File: config.mk
export PLATFORM = asap7
export DESIGN_NAME = pipe_stage_buf
export DESIGN_NICKNAME = d
export VERILOG_FILES = /design/src/rtl/pipe_pkg.sv /design/src/rtl/pipe_slot.sv /design/src/rtl/pipe_stage_buf.sv
export SDC_FILE = /design/constraint.sdc
export NUM_CORES = 1
export LEC_CHECK = 0
export ABC_AREA = 0
export BUFFER_PORTS_ARGS = -buffer_cell BUFx2_ASAP7_75t_R
export CAP_MARGIN = 25
export CORE_ASPECT_RATIO = 2
export CORE_MARGIN = 1
export CORE_UTILIZATION = 59
export CORNER = BC
export DETAILED_ROUTE_END_ITERATION = 16
export PLACE_DENSITY = 0.87
export REMOVE_ABC_BUFFERS = 1
export SLEW_MARGIN = 15
export SYNTH_ARGS = -nofsm -noshare
export SYNTH_HDL_FRONTEND = slang
export SYNTH_SLANG_ARGS = --single-unit
File: constraint.sdc
# times in ps, capacitances in fF
create_clock -name clk -period 330 [get_ports clk]
set_input_delay 16.5 -clock clk [delete_from_list [all_inputs] [get_ports clk]]
set_output_delay 16.5 -clock clk [all_outputs]
set_load 2 [all_outputs]
File: src/rtl/pipe_pkg.sv
// Shared stage-boundary layout: control/data bundle field widths and bit offsets
// (LSB-first packing) plus the derived ID/EX bundle widths.
package pipe_pkg;

    localparam int BRANCH_W   = 6;
    localparam int J_W        = 4;
    localparam int ALUCTR_W   = 5;
    localparam int FLAG_CNT   = 13;

    localparam int BRANCH_LSB = 0;
    localparam int J_LSB      = BRANCH_LSB + BRANCH_W;
    localparam int ALUCTR_LSB = J_LSB + J_W;
    // Single-bit flags, in order: regDst aluSrc link lw lb lbu sb useshamt mem2Reg regWr memWr extOp rtype
    localparam int FLAGS_LSB  = ALUCTR_LSB + ALUCTR_W;

    localparam int BUS_W      = 32;
    localparam int SHAMT_W    = 5;
    localparam int IMM16_W    = 16;
    localparam int JADDR_W    = 26;
    localparam int REG_W      = 5;
    localparam int PC_W       = 32;

    localparam int BUSA_LSB   = 0;
    localparam int BUSB_LSB   = BUSA_LSB + BUS_W;
    localparam int SHAMT_LSB  = BUSB_LSB + BUS_W;
    localparam int IMM16_LSB  = SHAMT_LSB + SHAMT_W;
    localparam int JADDR_LSB  = IMM16_LSB + IMM16_W;
    localparam int RS_LSB     = JADDR_LSB + JADDR_W;
    localparam int RT_LSB     = RS_LSB + REG_W;
    localparam int RD_LSB     = RT_LSB + REG_W;
    localparam int PC_LSB     = RD_LSB + REG_W;

    localparam int IDEX_CTRL_W = FLAGS_LSB + FLAG_CNT;
    localparam int IDEX_DATA_W = PC_LSB + PC_W;

    typedef enum logic [1:0] {
        STAGE_IFID  = 2'd0,
        STAGE_IDEX  = 2'd1,
        STAGE_EXMEM = 2'd2,
        STAGE_MEMWB = 2'd3
    } stage_e;

endpackage

File: src/rtl/pipe_slot.sv
// One pipeline entry (valid + ctrl + data). Priority: reset, clear, load, drop, hold.
module pipe_slot
    import pipe_pkg::*;
#(
    parameter int CTRL_W     = IDEX_CTRL_W,
    parameter int DATA_W     = IDEX_DATA_W,
    parameter int CLEAR_DATA = 0
) (
    input  logic              clk,
    input  logic              rst,
    input  logic              clear,
    input  logic              load,
    input  logic              drop,
    input  logic              in_valid,
    input  logic [CTRL_W-1:0] in_ctrl,
    input  logic [DATA_W-1:0] in_data,
    output logic              valid,
    output logic [CTRL_W-1:0] ctrl,
    output logic [DATA_W-1:0] data
);

    logic              valid_r;
    logic [CTRL_W-1:0] ctrl_r;
    logic [DATA_W-1:0] data_r;

    // Entry storage; drop only retires the beat and keeps the payload.
    always_ff @(negedge clk) begin
        if (rst) begin
            valid_r <= 1'b0;
            ctrl_r  <= {CTRL_W{1'b0}};
            data_r  <= {DATA_W{1'b0}};
        end else if (clear) begin
            valid_r <= 1'b0;
            ctrl_r  <= {CTRL_W{1'b0}};
            if (CLEAR_DATA != 0) begin
                data_r <= {DATA_W{1'b0}};
            end
        end else if (load) begin
            valid_r <= in_valid;
            ctrl_r  <= in_ctrl;
            data_r  <= in_data;
        end else if (drop) begin
            valid_r <= 1'b0;
        end
    end

    assign valid = valid_r;
    assign ctrl  = ctrl_r;
    assign data  = data_r;

endmodule

File: src/rtl/pipe_stage_buf.sv
// Generic valid/ready pipeline stage register with optional skid entry.
// Optional performance counters are built only when PIPE_PERF_CNT_EN is defined.
module pipe_stage_buf
    import pipe_pkg::*;
#(
    parameter int CTRL_W     = IDEX_CTRL_W,
    parameter int DATA_W     = IDEX_DATA_W,
    parameter int SKID       = 1,
    parameter int CLEAR_DATA = 0
) (
    input  logic              clk,
    input  logic              regReset,
    input  logic              flush,
    input  logic              up_valid,
    output logic              up_ready,
    input  logic [CTRL_W-1:0] up_ctrl,
    input  logic [DATA_W-1:0] up_data,
    output logic              dn_valid,
    input  logic              dn_ready,
    output logic [CTRL_W-1:0] dn_ctrl,
    output logic [DATA_W-1:0] dn_data,
    output logic [1:0]        occ,
    output logic [31:0]       bubble_cnt,
    output logic [31:0]       stall_cnt
);

    logic              main_valid_s;
    logic [CTRL_W-1:0] main_ctrl_s;
    logic [DATA_W-1:0] main_data_s;
    logic              skid_valid_s;
    logic [CTRL_W-1:0] skid_ctrl_s;
    logic [DATA_W-1:0] skid_data_s;
    logic              up_fire_s;
    logic              dn_fire_s;
    logic              main_load_s;
    logic              main_drop_s;
    logic              main_sel_skid_s;
    logic              skid_load_s;
    logic              skid_drop_s;
    logic              main_in_valid_s;
    logic [CTRL_W-1:0] main_in_ctrl_s;
    logic [DATA_W-1:0] main_in_data_s;

    assign up_fire_s = up_valid & up_ready;
    assign dn_fire_s = main_valid_s & dn_ready;

    generate
        if (SKID != 0) begin : g_skid
            assign up_ready = ~skid_valid_s;

            pipe_slot #(
                .CTRL_W     (CTRL_W),
                .DATA_W     (DATA_W),
                .CLEAR_DATA (CLEAR_DATA)
            ) u_skid (
                .clk      (clk),
                .rst      (regReset),
                .clear    (flush),
                .load     (skid_load_s),
                .drop     (skid_drop_s),
                .in_valid (up_valid),
                .in_ctrl  (up_ctrl),
                .in_data  (up_data),
                .valid    (skid_valid_s),
                .ctrl     (skid_ctrl_s),
                .data     (skid_data_s)
            );
        end else begin : g_noskid
            assign up_ready     = dn_ready | ~main_valid_s;
            assign skid_valid_s = 1'b0;
            assign skid_ctrl_s  = {CTRL_W{1'b0}};
            assign skid_data_s  = {DATA_W{1'b0}};
        end
    endgenerate

    // Slot steering: the skid entry always drains into main before new upstream beats.
    always_comb begin
        main_load_s     = 1'b0;
        main_drop_s     = 1'b0;
        main_sel_skid_s = 1'b0;
        skid_load_s     = 1'b0;
        skid_drop_s     = 1'b0;
        if (SKID == 0) begin
            main_load_s = up_ready;
        end else if (dn_fire_s) begin
            if (skid_valid_s) begin
                main_load_s     = 1'b1;
                main_sel_skid_s = 1'b1;
                skid_drop_s     = 1'b1;
            end else if (up_fire_s) begin
                main_load_s = 1'b1;
            end else begin
                main_drop_s = 1'b1;
            end
        end else if (up_fire_s) begin
            if (main_valid_s) begin
                skid_load_s = 1'b1;
            end else begin
                main_load_s = 1'b1;
            end
        end else begin
            main_load_s = 1'b0;
        end
    end

    assign main_in_valid_s = main_sel_skid_s ? skid_valid_s : up_valid;
    assign main_in_ctrl_s  = main_sel_skid_s ? skid_ctrl_s  : up_ctrl;
    assign main_in_data_s  = main_sel_skid_s ? skid_data_s  : up_data;

    pipe_slot #(
        .CTRL_W     (CTRL_W),
        .DATA_W     (DATA_W),
        .CLEAR_DATA (CLEAR_DATA)
    ) u_main (
        .clk      (clk),
        .rst      (regReset),
        .clear    (flush),
        .load     (main_load_s),
        .drop     (main_drop_s),
        .in_valid (main_in_valid_s),
        .in_ctrl  (main_in_ctrl_s),
        .in_data  (main_in_data_s),
        .valid    (main_valid_s),
        .ctrl     (main_ctrl_s),
        .data     (main_data_s)
    );

    // Invalid beats present NOP control; data is masked only when CLEAR_DATA is set.
    assign dn_valid = main_valid_s;
    assign dn_ctrl  = main_ctrl_s & {CTRL_W{main_valid_s}};
    assign dn_data  = (main_valid_s || (CLEAR_DATA == 0)) ? main_data_s : {DATA_W{1'b0}};
    assign occ      = {1'b0, main_valid_s} + {1'b0, skid_valid_s};

`ifdef PIPE_PERF_CNT_EN
    logic [31:0] bubble_cnt_r;
    logic [31:0] stall_cnt_r;

    // Saturating bubble/stall counters; flush deliberately leaves them alone.
    always_ff @(negedge clk) begin
        if (regReset) begin
            bubble_cnt_r <= 32'd0;
            stall_cnt_r  <= 32'd0;
        end else begin
            if (!main_valid_s && (bubble_cnt_r != 32'hFFFF_FFFF)) begin
                bubble_cnt_r <= bubble_cnt_r + 32'd1;
            end
            if (main_valid_s && !dn_ready && (stall_cnt_r != 32'hFFFF_FFFF)) begin
                stall_cnt_r <= stall_cnt_r + 32'd1;
            end
        end
    end

    assign bubble_cnt = bubble_cnt_r;
    assign stall_cnt  = stall_cnt_r;
`else
    assign bubble_cnt = 32'd0;
    assign stall_cnt  = 32'd0;
`endif

endmodule
==> results of run 1 <==
## where the power goes
group          total (mW)  switching (mW)  internal (mW)
sequential           1.79          0.0255           1.76
combinational       0.368           0.181          0.186
clock                1.09           0.560          0.531
total                3.25           0.767           2.48
## metrics by stage
stage / setup TNS, ps / power [mW] / util / std cells
floorplan: -152416 / 2.082 / - / 1603
global placement: 0 / 2.194 / 0.6748 / 2275
detailed placement: -14.16 / 2.199 / 0.6748 / 2275
CTS: -747.8 / 3.254 / 0.6983 / 2310
global route: -936.7 / 3.311 / 0.6991 / 2310
finish: -725.3 / 3.247 / 0.6991 / 2310
## worst max-delay path by stage
stage                                   endpoint
after floorplan            g_skid.u_skid.data[0]
after global placement    g_skid.u_skid.data[76]
after detailed placement  g_skid.u_skid.data[45]
after CTS                                 occ[0]
after global routing                 dn_ctrl[12]
final                                dn_ctrl[24]
## routing by layer
layer | routed length, um | vias to the layer above
M7 | 0 | -
M6 | 0 | 0
M5 | 203 | 0
M4 | 676 | 192
M3 | 2613 | 1271
M2 | 1652 | 8725
M1 | - | 6426
## sequential cells by signal, indices dropped and copies added (netlist names)
| signal | cells |
|---|---|
| u_main.valid | 1 |
| g_skid.u_skid.valid | 1 |
| u_main.ctrl | 28 |
| u_main.data | 158 |
| g_skid.u_skid.data | 158 |
| g_skid.u_skid.ctrl | 28 |
## timing repair
action | in CTS | in global routing
pin swaps | 13 | 2
resized for setup | 62 | 9
setup buffers | 5 | 1
hold buffers | 0 | 0
hold endpoints to repair | 0 | 0
endpoints found under the setup margin | 32 | 32
gates cloned | 2 | 0
## cell usage after synthesis
cell type    n
TIELOx1      1
DFFLQNx1   374
BUFx6f      22
NOR3x1       1
INVx2        1
OR2x2      187
XOR2x2       1
BUFx3       21
NOR2x1      30
AO21x1       3
OA211x2    186
AOI21x1      2
OAI22x1      1
AND2x2       1
BUFx2      164
BUFx4f       2
OR4x1        1
OR3x1        1
AO32x1     186
AND3x4       1
INVx4        1
NAND2x1    373
INVx1      187
OA21x2       2
## critical path, cell delays in order (launching register included)
cell and delay [ps]:
DFFLQNx1 48, BUFx3 22, BUFx12f 17, NOR2x2 9, BUFx6f 13
## logic make-up after synthesis
group | count (synthesis)
AND/OR/NAND/NOR | 595
buffers and inverters | 398
AO/OA/AOI/OAI | 380
flip-flops | 374
XOR/XNOR | 1
other | 1
## cells in the final DEF (no fill, tap or decap), types with 12 or more instances in the layout
cell type and instances:
DFFLQNx1 374, NAND2x1 373, BUFx2 354, OR2x2 187, INVx1 186, OA211x2 186, AO32x1 186, BUFx3 68
TIELOx1 64, BUFx6f 52, NOR2x2 18, BUFx16f 14, NOR2x1 12
## final cells by class
type | count | share of cell area
Clock buffer | 27 | 0.02347
Clock inverter | 1 | 0.0004306
Inverter | 189 | 0.03084
Multi-Input combinational cell | 976 | 0.3612
Sequential cell | 374 | 0.4026
Tap cell | 206 | 0.02218
Tie cell | 64 | 0.01033
Timing Repair Buffer | 473 | 0.1489
==> Flow_metrics.wiki, run 1 <==
{| class="wikitable"
! Metric !! Value
|-
| R2R Setup Slk || 90 ps
|-
| Beginning of the critical path || u_main.valid
|-
| Yosys synthesis warning count || 1
|-
| Top fanout value on the critical path || 7
|-
| Hold wc startpoint || u_main.data[32]
|-
| Total vias in the final route || ~17000
|-
| Mean cell area of the mapped netlist || roughly 0.13 um^2
|-
| Setup Slack @ Placement || -1.175 ps
|-
| Count of distinct cell types in the synthesized netlist || 24
|-
| Routing usage on M3 || 0.2699
|-
| Worst hold slack || between 40 and 50 ps
|-
| Last weighted congestion value of the routability-driven placer || 0.5896
|-
| Slew at the pin with the worst max-slew slack || between 80 and 90 ps
|-
| Width of the die || about 16 um
|-
| Placement row count || 103
|-
| Global-route usage over all layers || 0.1247
|-
| Critical Setup Path Class || flop to output port
|-
| Area leader, netlist || DFFLQNx1
|-
| Effective utilization at floorplan || 0.5970
|-
| Nets || about 2300
|-
| Depth of the most critical reg-to-reg path || 8
|-
| Share of synthesized area occupied by flip-flops and latches || 0.4715
|-
| Pwr per Cell Area || ~12000 nW/um^2
|-
| Via count normalized by instance count || a little over 7
|-
| IR Drop Worst-Case VDD || 0.007034 V
|-
| Buffers on Ports || 380
|-
| Arithmetic-cell share of the synthesized area counting full adders, half adders and majority gates || 0
|-
| Filler cell count in the final layout || ~1800
|-
| Result of the run || finished with violations
|-
| Area taken by multi-input logic gates || 97.85 um^2
|-
| First-pass GRT wire length || about 8 mm
|-
| Setup crit end kind || output port
|-
| Violated checks || setup timing
|-
| Count of pins over their slew limit || 0
|-
| Worst setup slack after layout || -29.25 ps
|-
| Worst hold path type || flop to flop
|-
| Clock latency on the worst-skew pair || 68 ps
|-
| CTS Buf Count || 17
|-
| Clock sinks || between 300 and 400
|-
| Area of the die || 480.0 um^2
|-
| Cell area after placement || 261.4 um^2
|-
| Worst Hold Path Cells || 2
|-
| M4 routing resource usage after global routing || 0.04713
|-
| Largest net degree at the start of global routing || 72
|-
| Mapped cell area || ~230 um^2
|-
| Average detailed-routed wire length per instance || around 2.2 um
|-
| Leftover overflow at the end of global routing || 0
|-
| Area of all placed cells without fillers || 270.9 um^2
|-
| First-iteration detailed-routing DRC count || 424
|-
| Vias in the first global route || roughly 16000
|-
| Final setup violation count || 31
|-
| Unrepaired setup endpoints after global routing || yes
|-
| Area growth, synth to finish || 17.10%
|-
| Synthesized instance count || 1749
|-
| Share of the synthesized netlist area taken by xor and xnor gates || 0.0006934
|-
| Post-synthesis sequential element count || around 370
|-
| Startpoint of the lowest-slack register-to-register path || u_main.valid
|-
| Reported leakage power || about 190 nW
|-
| Count of final hold-check violations || 0
|-
| Startpoint kind of the worst setup timing path || flop
|-
| Worst rel slew slack || 0.7307
|-
| Fraction of layout instances using a drive strength above 1 || 0.4287
|-
| Area fraction in and, or, nand and nor cells after synthesis || 0.2259
|-
| TritonCTS clock tree || built
|-
| Storage cell area || approximately 110 um^2
|-
| Worst endpoint data arrival time || around 340 ps
|-
| Number of iterations in the first detailed-routing pass || 4
|-
| DRC violation count after routing || 0
|-
| Area share of the leading cell type in the synthesized netlist || 0.4715
|-
| Setup skew after layout || 5.796 ps
|-
| Clock tree root driver cell || BUFx8
|-
| CTS H-Tree Depth || 1
|-
| End point of the worst hold path || u_main.data[32]
|-
| Number of max-cap violations || 0
|-
| Y dimension of the die || about 30 um
|-
| Area contributors post-synth || DFFLQNx1 (47%), NAND2x1 (14%), AO32x1 (9.4%)
|-
| Top Ports || roughly 450
|-
| Crit Reg-Reg Endpoint || u_main.data[11]
|-
| Dominant combinational cell family by area after synthesis || simple AND/OR/NAND/NOR gates
|-
| Total wire length after detailed routing || 5.146 mm
|-
| Number of nets with antenna violations after routing || 0
|-
| Layer carrying the most global-route usage || M3
|-
| Area fraction in compound gates after synthesis || 0.1912
|-
| Clock transition at the registers of the reported paths || 18 ps
|-
| Clock Path Buffers || 3
|-
| Hpwl dp || between 3 and 4 mm
|-
| Data required, critical path || 314 ps
|-
| Placeable core area || around 390 um^2
|-
| GRT M2 Usage || 0.2550
|-
| Total inserted antenna cells || 0
|}
(Power assumes the default switching activity.)
==> run 2: changes to the inputs <==
--- a/config.mk
+++ b/config.mk
@@ -14,6 +14,7 @@
 export CORNER = BC
 export DETAILED_ROUTE_END_ITERATION = 16
 export PLACE_DENSITY = 0.87
+export RECOVER_POWER = 50
 export REMOVE_ABC_BUFFERS = 1
 export SLEW_MARGIN = 15
 export SYNTH_ARGS = -nofsm -noshare
==> run 2 against run 1 <==
Compared with the run above: first-iteration DRC count is 2.8% higher; the flow still finishes with violations (setup timing); flip-flop and latch count stayed put; core utilization is 0.71 points lower; power hardly changed; critical path type unchanged.
==> Flow_metrics.wiki, run 2 (synthesis gave the netlist of run 1 again) <==
{| class="wikitable"
! Metric !! Value
|-
| Result of the run || finished with violations
|-
| Violated checks || setup timing
|-
| Area of the die || roughly 480 um^2
|-
| R2R Setup Slk || between 40 and 50 ps
|-
| Count of placed standard cells including taps || approximately 2300
|-
| Average detailed-routed wire length per instance || between 2 and 2.5 um
|-
| Y dimension of the die || 30 um
|-
| Filler cell count in the final layout || 1786
|-
| First-pass GRT wire length || about 8 mm
|-
| Worst rel slew slack || 0.5184
|-
| Largest net degree at the start of global routing || 72
|-
| Clock latency on the worst-skew pair || just under 70 ps
|-
| Final setup violation count || 31
|-
| Hold wc startpoint || u_main.data[101]
|-
| Count of pins over their slew limit || 0
|-
| Hpwl dp || about 3.8 mm
|-
| Effective utilization at floorplan || 0.5970
|-
| Clock Path Buffers || 3
|-
| Placement row count || a little over 100
|-
| Routed length on M2 || around 1.7 mm
|-
| Leftover overflow at the end of global routing || 0
|-
| Slew at the pin with the worst max-slew slack || 154.1 ps
|-
| Number of iterations in the first detailed-routing pass || 4
|-
| Nets || about 2300
|-
| Clock transition at the registers of the reported paths || approximately 18 ps
|-
| Via count normalized by instance count || 7.165
|-
| Worst setup slack after layout || -29.06 ps
|-
| Number of hold buffers added after cts || 0
|-
| Clock sinks || ~370
|-
| Top Ports || ~450
|-
| Unrepaired setup endpoints after global routing || yes
|-
| Setup Slack @ Placement || -1.175 ps
|-
| First-iteration detailed-routing DRC count || between 400 and 500
|-
| Vias in the first global route || about 16000
|-
| Pwr per Cell Area || around 12000 nW/um^2
|-
| Final standard cell count with taps included and fillers excluded || 2310
|-
| Most frequent cells in the layout || BUFx2 (405), DFFLQNx1 (374), NAND2x1 (373)
|-
| Wire length on M4 || about 670 um
|-
| Total inserted antenna cells || 0
|-
| End point of the worst hold path || u_main.data[101]
|-
| Setup skew after layout || 5.747 ps
|-
| Count of final hold-check violations || 0
|-
| CTS Buf Count || 17
|-
| DRC violation count after routing || 0
|-
| Reported leakage power || ~180 nW
|-
| Area growth, synth to finish || 15.92%
|-
| Setup crit end kind || output port
|-
| TritonCTS clock tree || built
|-
| Data required, critical path || 314 ps
|-
| Most common cell after layout, fill and taps aside || BUFx2
|-
| Worst Hold Path Cells || 2
|-
| Top fanout value on the critical path || 7
|-
| IR Drop Worst-Case VDD || 0.007032 V
|-
| Worst endpoint data arrival time || ~340 ps
|-
| Total wire length after detailed routing || between 5 and 6 mm
|-
| Width of the die || 16 um
|-
| Number of nets with antenna violations after routing || 0
|-
| Worst hold path type || flop to flop
|-
| Critical Setup Path Class || flop to output port
|-
| Last weighted congestion value of the routability-driven placer || slightly below 0.6
|-
| Global-route usage over all layers || 0.1247
|-
| Depth of the most critical reg-to-reg path || 8
|-
| Placeable core area || between 300 and 400 um^2
|-
| Startpoint of the lowest-slack register-to-register path || u_main.valid
|-
| Fraction of layout instances using a drive strength above 1 || 0.4278
|-
| Crit Reg-Reg Endpoint || u_main.data[122]
|-
| Buffers on Ports || between 300 and 400
|-
| Sum Neg Setup Slack || -722.8 ps
|-
| Total vias in the final route || about 17000
|-
| Startpoint kind of the worst setup timing path || flop
|-
| M3 wirelength from detailed routing || between 2 and 3 mm
|-
| Clock tree root driver cell || BUFx8
|-
| CTS H-Tree Depth || 1
|-
| Number of max-cap violations || 0
|}
==> run 2: metal layers <==
| layer | GRT usage | vias to the layer above | part of all wire |
|---|---|---|---|
| M1 | - | 6426 | - |
| M2 | 0.2550 | 8704 | 0.32 |
| M3 | 0.2699 | 1227 | 0.51 |
| M4 | 0.04713 | 193 | 0.13 |
| M5 | 0.03332 | 2 | 0.040 |
| M6 | 0 | 0 | 0 |
| M7 | 0 | - | 0 |
==> run 2: repair_timing <==
action / CTS / global route
gates cloned: 2 / 0
setup buffers: 5 / 1
pin swaps: 13 / 2
endpoints found under the setup margin: 32 / 32
gates resized for setup: 62 / 9
==> run 2: area by class of cell <==
type,instances,area [um^2],share of cell area
Sequential cell,374,109.1,0.4067
Multi-Input combinational cell,976,97.72,0.3644
Timing Repair Buffer,473,37.72,0.1407
Inverter,189,8.354,0.03116
Clock buffer,27,6.357,0.02371
Tap cell,206,6.007,0.02240
Tie cell,64,2.799,0.01044
Clock inverter,1,0.1166,0.0004350
==> run 2: worst max path at each step <==
stage	startpoint	to	slack (ps)	cells past startpoint
final	u_main.valid	dn_ctrl[24]	-29	4
after global routing	u_main.valid	dn_ctrl[12]	-36	4
after CTS	u_main.valid	occ[0]	-30	3
after detailed placement	up_valid	g_skid.u_skid.data[45]	-1	6
after global placement	up_valid	g_skid.u_skid.data[76]	0.2	6
after floorplan	up_valid	g_skid.u_skid.data[0]	-682	3
==> run 2: where the power goes <==
group          switching, mW  internal, mW
sequential            0.0255          1.76
clock                  0.559         0.531
combinational          0.181         0.185
total                  0.766          2.48
==> run 2: per-stage QoR <==
step / instance area (um^2) / utilization / total power [mW] / hold slack, ps
floorplan: 216.8 / - / 2.082 / 51.28
detailed placement: 261.4 / 0.6748 / 2.199 / 50.21
global placement: 261.4 / 0.6748 / 2.194 / 49.80
CTS: 270.6 / 0.6983 / 3.254 / 49.58
global route: 268.1 / 0.6920 / 3.310 / 49.83
finish: 268.1 / 0.6920 / 3.244 / 48.78
==> run 2: critical path: stages (launching register included) <==
cell      delay, ps
DFFLQNx1         48
BUFx3            22
BUFx12f          17
NOR2x2            9
BUFx6f           13
==> run 3: changes to the inputs <==
--- a/config.mk
+++ b/config.mk
@@ -10,10 +10,10 @@
 export CAP_MARGIN = 25
 export CORE_ASPECT_RATIO = 2
 export CORE_MARGIN = 1
-export CORE_UTILIZATION = 59
+export CORE_UTILIZATION = 50
 export CORNER = BC
 export DETAILED_ROUTE_END_ITERATION = 16
-export PLACE_DENSITY = 0.87
+export PLACE_DENSITY = 0.76
 export RECOVER_POWER = 50
 export REMOVE_ABC_BUFFERS = 1
 export SLEW_MARGIN = 15
==> run 3 against run 2 <==
Compared with the run above: the run still ends with setup timing unresolved; global-route usage is 1.8 points lower; largest cell class unchanged; setup slack gained 2.3 ps; flip-flop and latch count unchanged.
==> Flow_metrics.wiki, run 3 (synthesis gave the netlist of run 1 again) <==
{| class="wikitable"
! Metric !! Value
|-
| Result of the run || finished with violations
|-
| Violated checks || setup timing
|-
| Most common cell after layout, fill and taps aside || BUFx2
|-
| Critical Setup Path Class || flop to output port
|-
| Int Pwr || around 2.5 mW
|-
| Nets || 2282
|-
| Slew at the pin with the worst max-slew slack || 122.1 ps
|-
| Sum Neg Setup Slack || -718.4 ps
|-
| Buffers on Ports || 380
|-
| Startpoint of the lowest-slack register-to-register path || u_main.valid
|-
| Depth of the most critical reg-to-reg path || 6
|-
| Clock Path Buffers || 3
|-
| Worst rel slew slack || 0.6183
|-
| Beginning of the critical path || u_main.valid
|-
| Average detailed-routed wire length per instance || approximately 2.2 um
|-
| Total vias in the final route || 16380
|-
| Number of hold buffers added after cts || 0
|-
| Fraction of power spent switching nets || 0.2341
|-
| Worst endpoint data arrival time || ~340 ps
|-
| Setup skew after layout || between 5 and 6 ps
|-
| Total inserted antenna cells || 0
|-
| Via count normalized by instance count || about 7.0
|-
| Setup crit end kind || output port
|-
| Top fanout value on the critical path || 4
|-
| Width of the die || 17.21 um
|-
| Area of the die || approximately 560 um^2
|-
| Clock latency on the worst-skew pair || around 67 ps
|-
| First-pass GRT wire length || between 7 and 8 mm
|-
| Leftover overflow at the end of global routing || 0
|-
| Count of final hold-check violations || 0
|-
| Most frequent cells in the layout || BUFx2 (397), NAND2x1 (373), DFFLQNx1 (373)
|-
| Area growth, synth to finish || 15.69%
|-
| Power share of the sequential group || 0.541
|-
| TritonCTS clock tree || built
|-
| DRC violation count after routing || 0
|-
| Filler cell count in the final layout || between 2000 and 2500
|-
| Vias in the first global route || between 15000 and 20000
|-
| Slowest library cell on the worst path || DFFLQNx2
|-
| Last weighted congestion value of the routability-driven placer || ~0.56
|-
| Clock tree root driver cell || BUFx8
|-
| CTS Buf Count || 17
|-
| Power Total || about 3.3 mW
|-
| Y dimension of the die || ~32 um
|-
| Pwr per Cell Area || 12340 nW/um^2
|-
| Crit Reg-Reg Endpoint || g_skid.u_skid.data[149]
|-
| Cell-by-cell listing of the critical path || BUFx3, XOR2x2, BUFx3
|-
| Count of pins over their slew limit || 0
|-
| Worst setup slack after layout || -26.78 ps
|-
| Placeable core area || roughly 460 um^2
|-
| Clock sinks || roughly 370
|-
| Crit path top cell by count || BUFx3
|-
| Placement row count || ~110
|-
| Switch Pwr || 773.4 uW
|-
| Crit. path cell count || 3
|-
| R2R Setup Slk || just over 60 ps
|-
| Number of iterations in the first detailed-routing pass || 4
|-
| Worst hold path type || flop to flop
|-
| Effective utilization at floorplan || 0.5041
|-
| Clock transition at the registers of the reported paths || ~19 ps
|-
| Cell class contributing the biggest share of worst-path delay || flip-flops
|-
| Reported leakage power || around 180 nW
|-
| Setup crit end || occ[0]
|-
| Storage cell area || about 110 um^2
|-
| Hpwl dp || ~3.8 mm
|-
| Fraction of layout instances using a drive strength above 1 || 0.4198
|-
| Top Ports || 445
|-
| First-iteration detailed-routing DRC count || 314
|-
| Unrepaired setup endpoints after global routing || yes
|-
| Number of max-cap violations || 0
|-
| Total wire length after detailed routing || 5.096 mm
|-
| Global-route usage over all layers || 0.1066
|-
| Share of power burned in the clock network || 0.351
|-
| Number of nets with antenna violations after routing || 0
|-
| Data required, critical path || approximately 310 ps
|-
| Final setup violation count || 31
|-
| Startpoint kind of the worst setup timing path || flop
|-
| CP bufs+invs || 2
|-
| IR Drop Worst-Case VDD || about 0.0064 V
|-
| Final standard cell count with taps included and fillers excluded || roughly 2300
|-
| Part of the total power dissipated in combinational logic || 0.109
|-
| Count of placed standard cells including taps || between 2000 and 2500
|-
| Crit-path max cell delay || 54 ps
|-
| Area taken by multi-input logic gates || approximately 97 um^2
|-
| CTS H-Tree Depth || 1
|-
| Largest net degree at the start of global routing || between 60 and 70
|}
-- run 3: final cells by class --
class,instances,area share
sequential,374,0.4076
tap,224,0.02441
clock inverter,3,0.0009262
inverter,189,0.03122
timing repair buffer,469,0.1385
tie,64,0.01046
clock buffer,26,0.02561
multi-input combinational,976,0.3613
-- run 3: how the worst min path moves through the flow --
stage	slack [ps]	to	depth (start not counted)	from
6_report	48	u_main.data[72]	2	u_main.data[72]
4_1_cts	50	u_main.data[64]	2	u_main.data[64]
5_1_grt	50	u_main.data[64]	2	u_main.data[64]
2_1_floorplan	51	u_main.ctrl[0]	2	u_main.ctrl[0]
3_3_place_gp	50	u_main.data[39]	2	u_main.data[39]
3_5_place_dp	50	u_main.data[12]	2	u_main.data[12]
-- run 3: what timing repair did --
| action | 4_1_cts | 5_1_grt |
|---|---|---|
| cloned | 0 | 0 |
| setup buffers | 4 | 0 |
| endpoints found under the setup margin | 32 | 33 |
| endpoints found under the hold margin | 0 | 0 |
| gates resized for setup | 32 | 3 |
-- run 3: through the flow --
step           worst slack [ps]  utilization  hold slack [ps]  instance area, um^2
4_1_cts                  -27.67       0.5877            49.50                269.7
2_1_floorplan            -682.2            -            51.28                216.8
3_3_place_gp             -3.601       0.5703            49.91                261.7
6_report                 -26.78       0.5832            48.45                267.6
5_1_grt                  -32.59       0.5832            49.54                267.6
3_5_place_dp             -4.852       0.5703            50.26                261.7
-- run 3: routing by layer --
metal | vias to the layer above | wire length (um) | track usage
M6 | 0 | 0 | 0
M5 | 0 | 152 | 0.02330
M4 | 165 | 596 | 0.03714
M7 | - | 0 | 0
M2 | 8690 | 1826 | 0.2336
M3 | 1104 | 2520 | 0.2242
M1 | 6419 | - | -
-- run 3: power by group through the flow --
stage	combinational [mW]	sequential (mW)	clock (mW)
6_report	0.360	1.79	1.16
5_1_grt	0.378	1.79	1.21
4_1_cts	0.362	1.79	1.17
3_5_place_dp	0.359	1.84	0
3_3_place_gp	0.355	1.84	0
2_1_floorplan	0.240	1.84	0
-- run 3: worst reg2reg max path: cells and delay by family (launching register included) --
kind	cells	stage delay [ps]
AO/OA/AOI/OAI	1	46
buffers and inverters	4	129
flip-flops	1	54
AND/OR/NAND/NOR	1	29
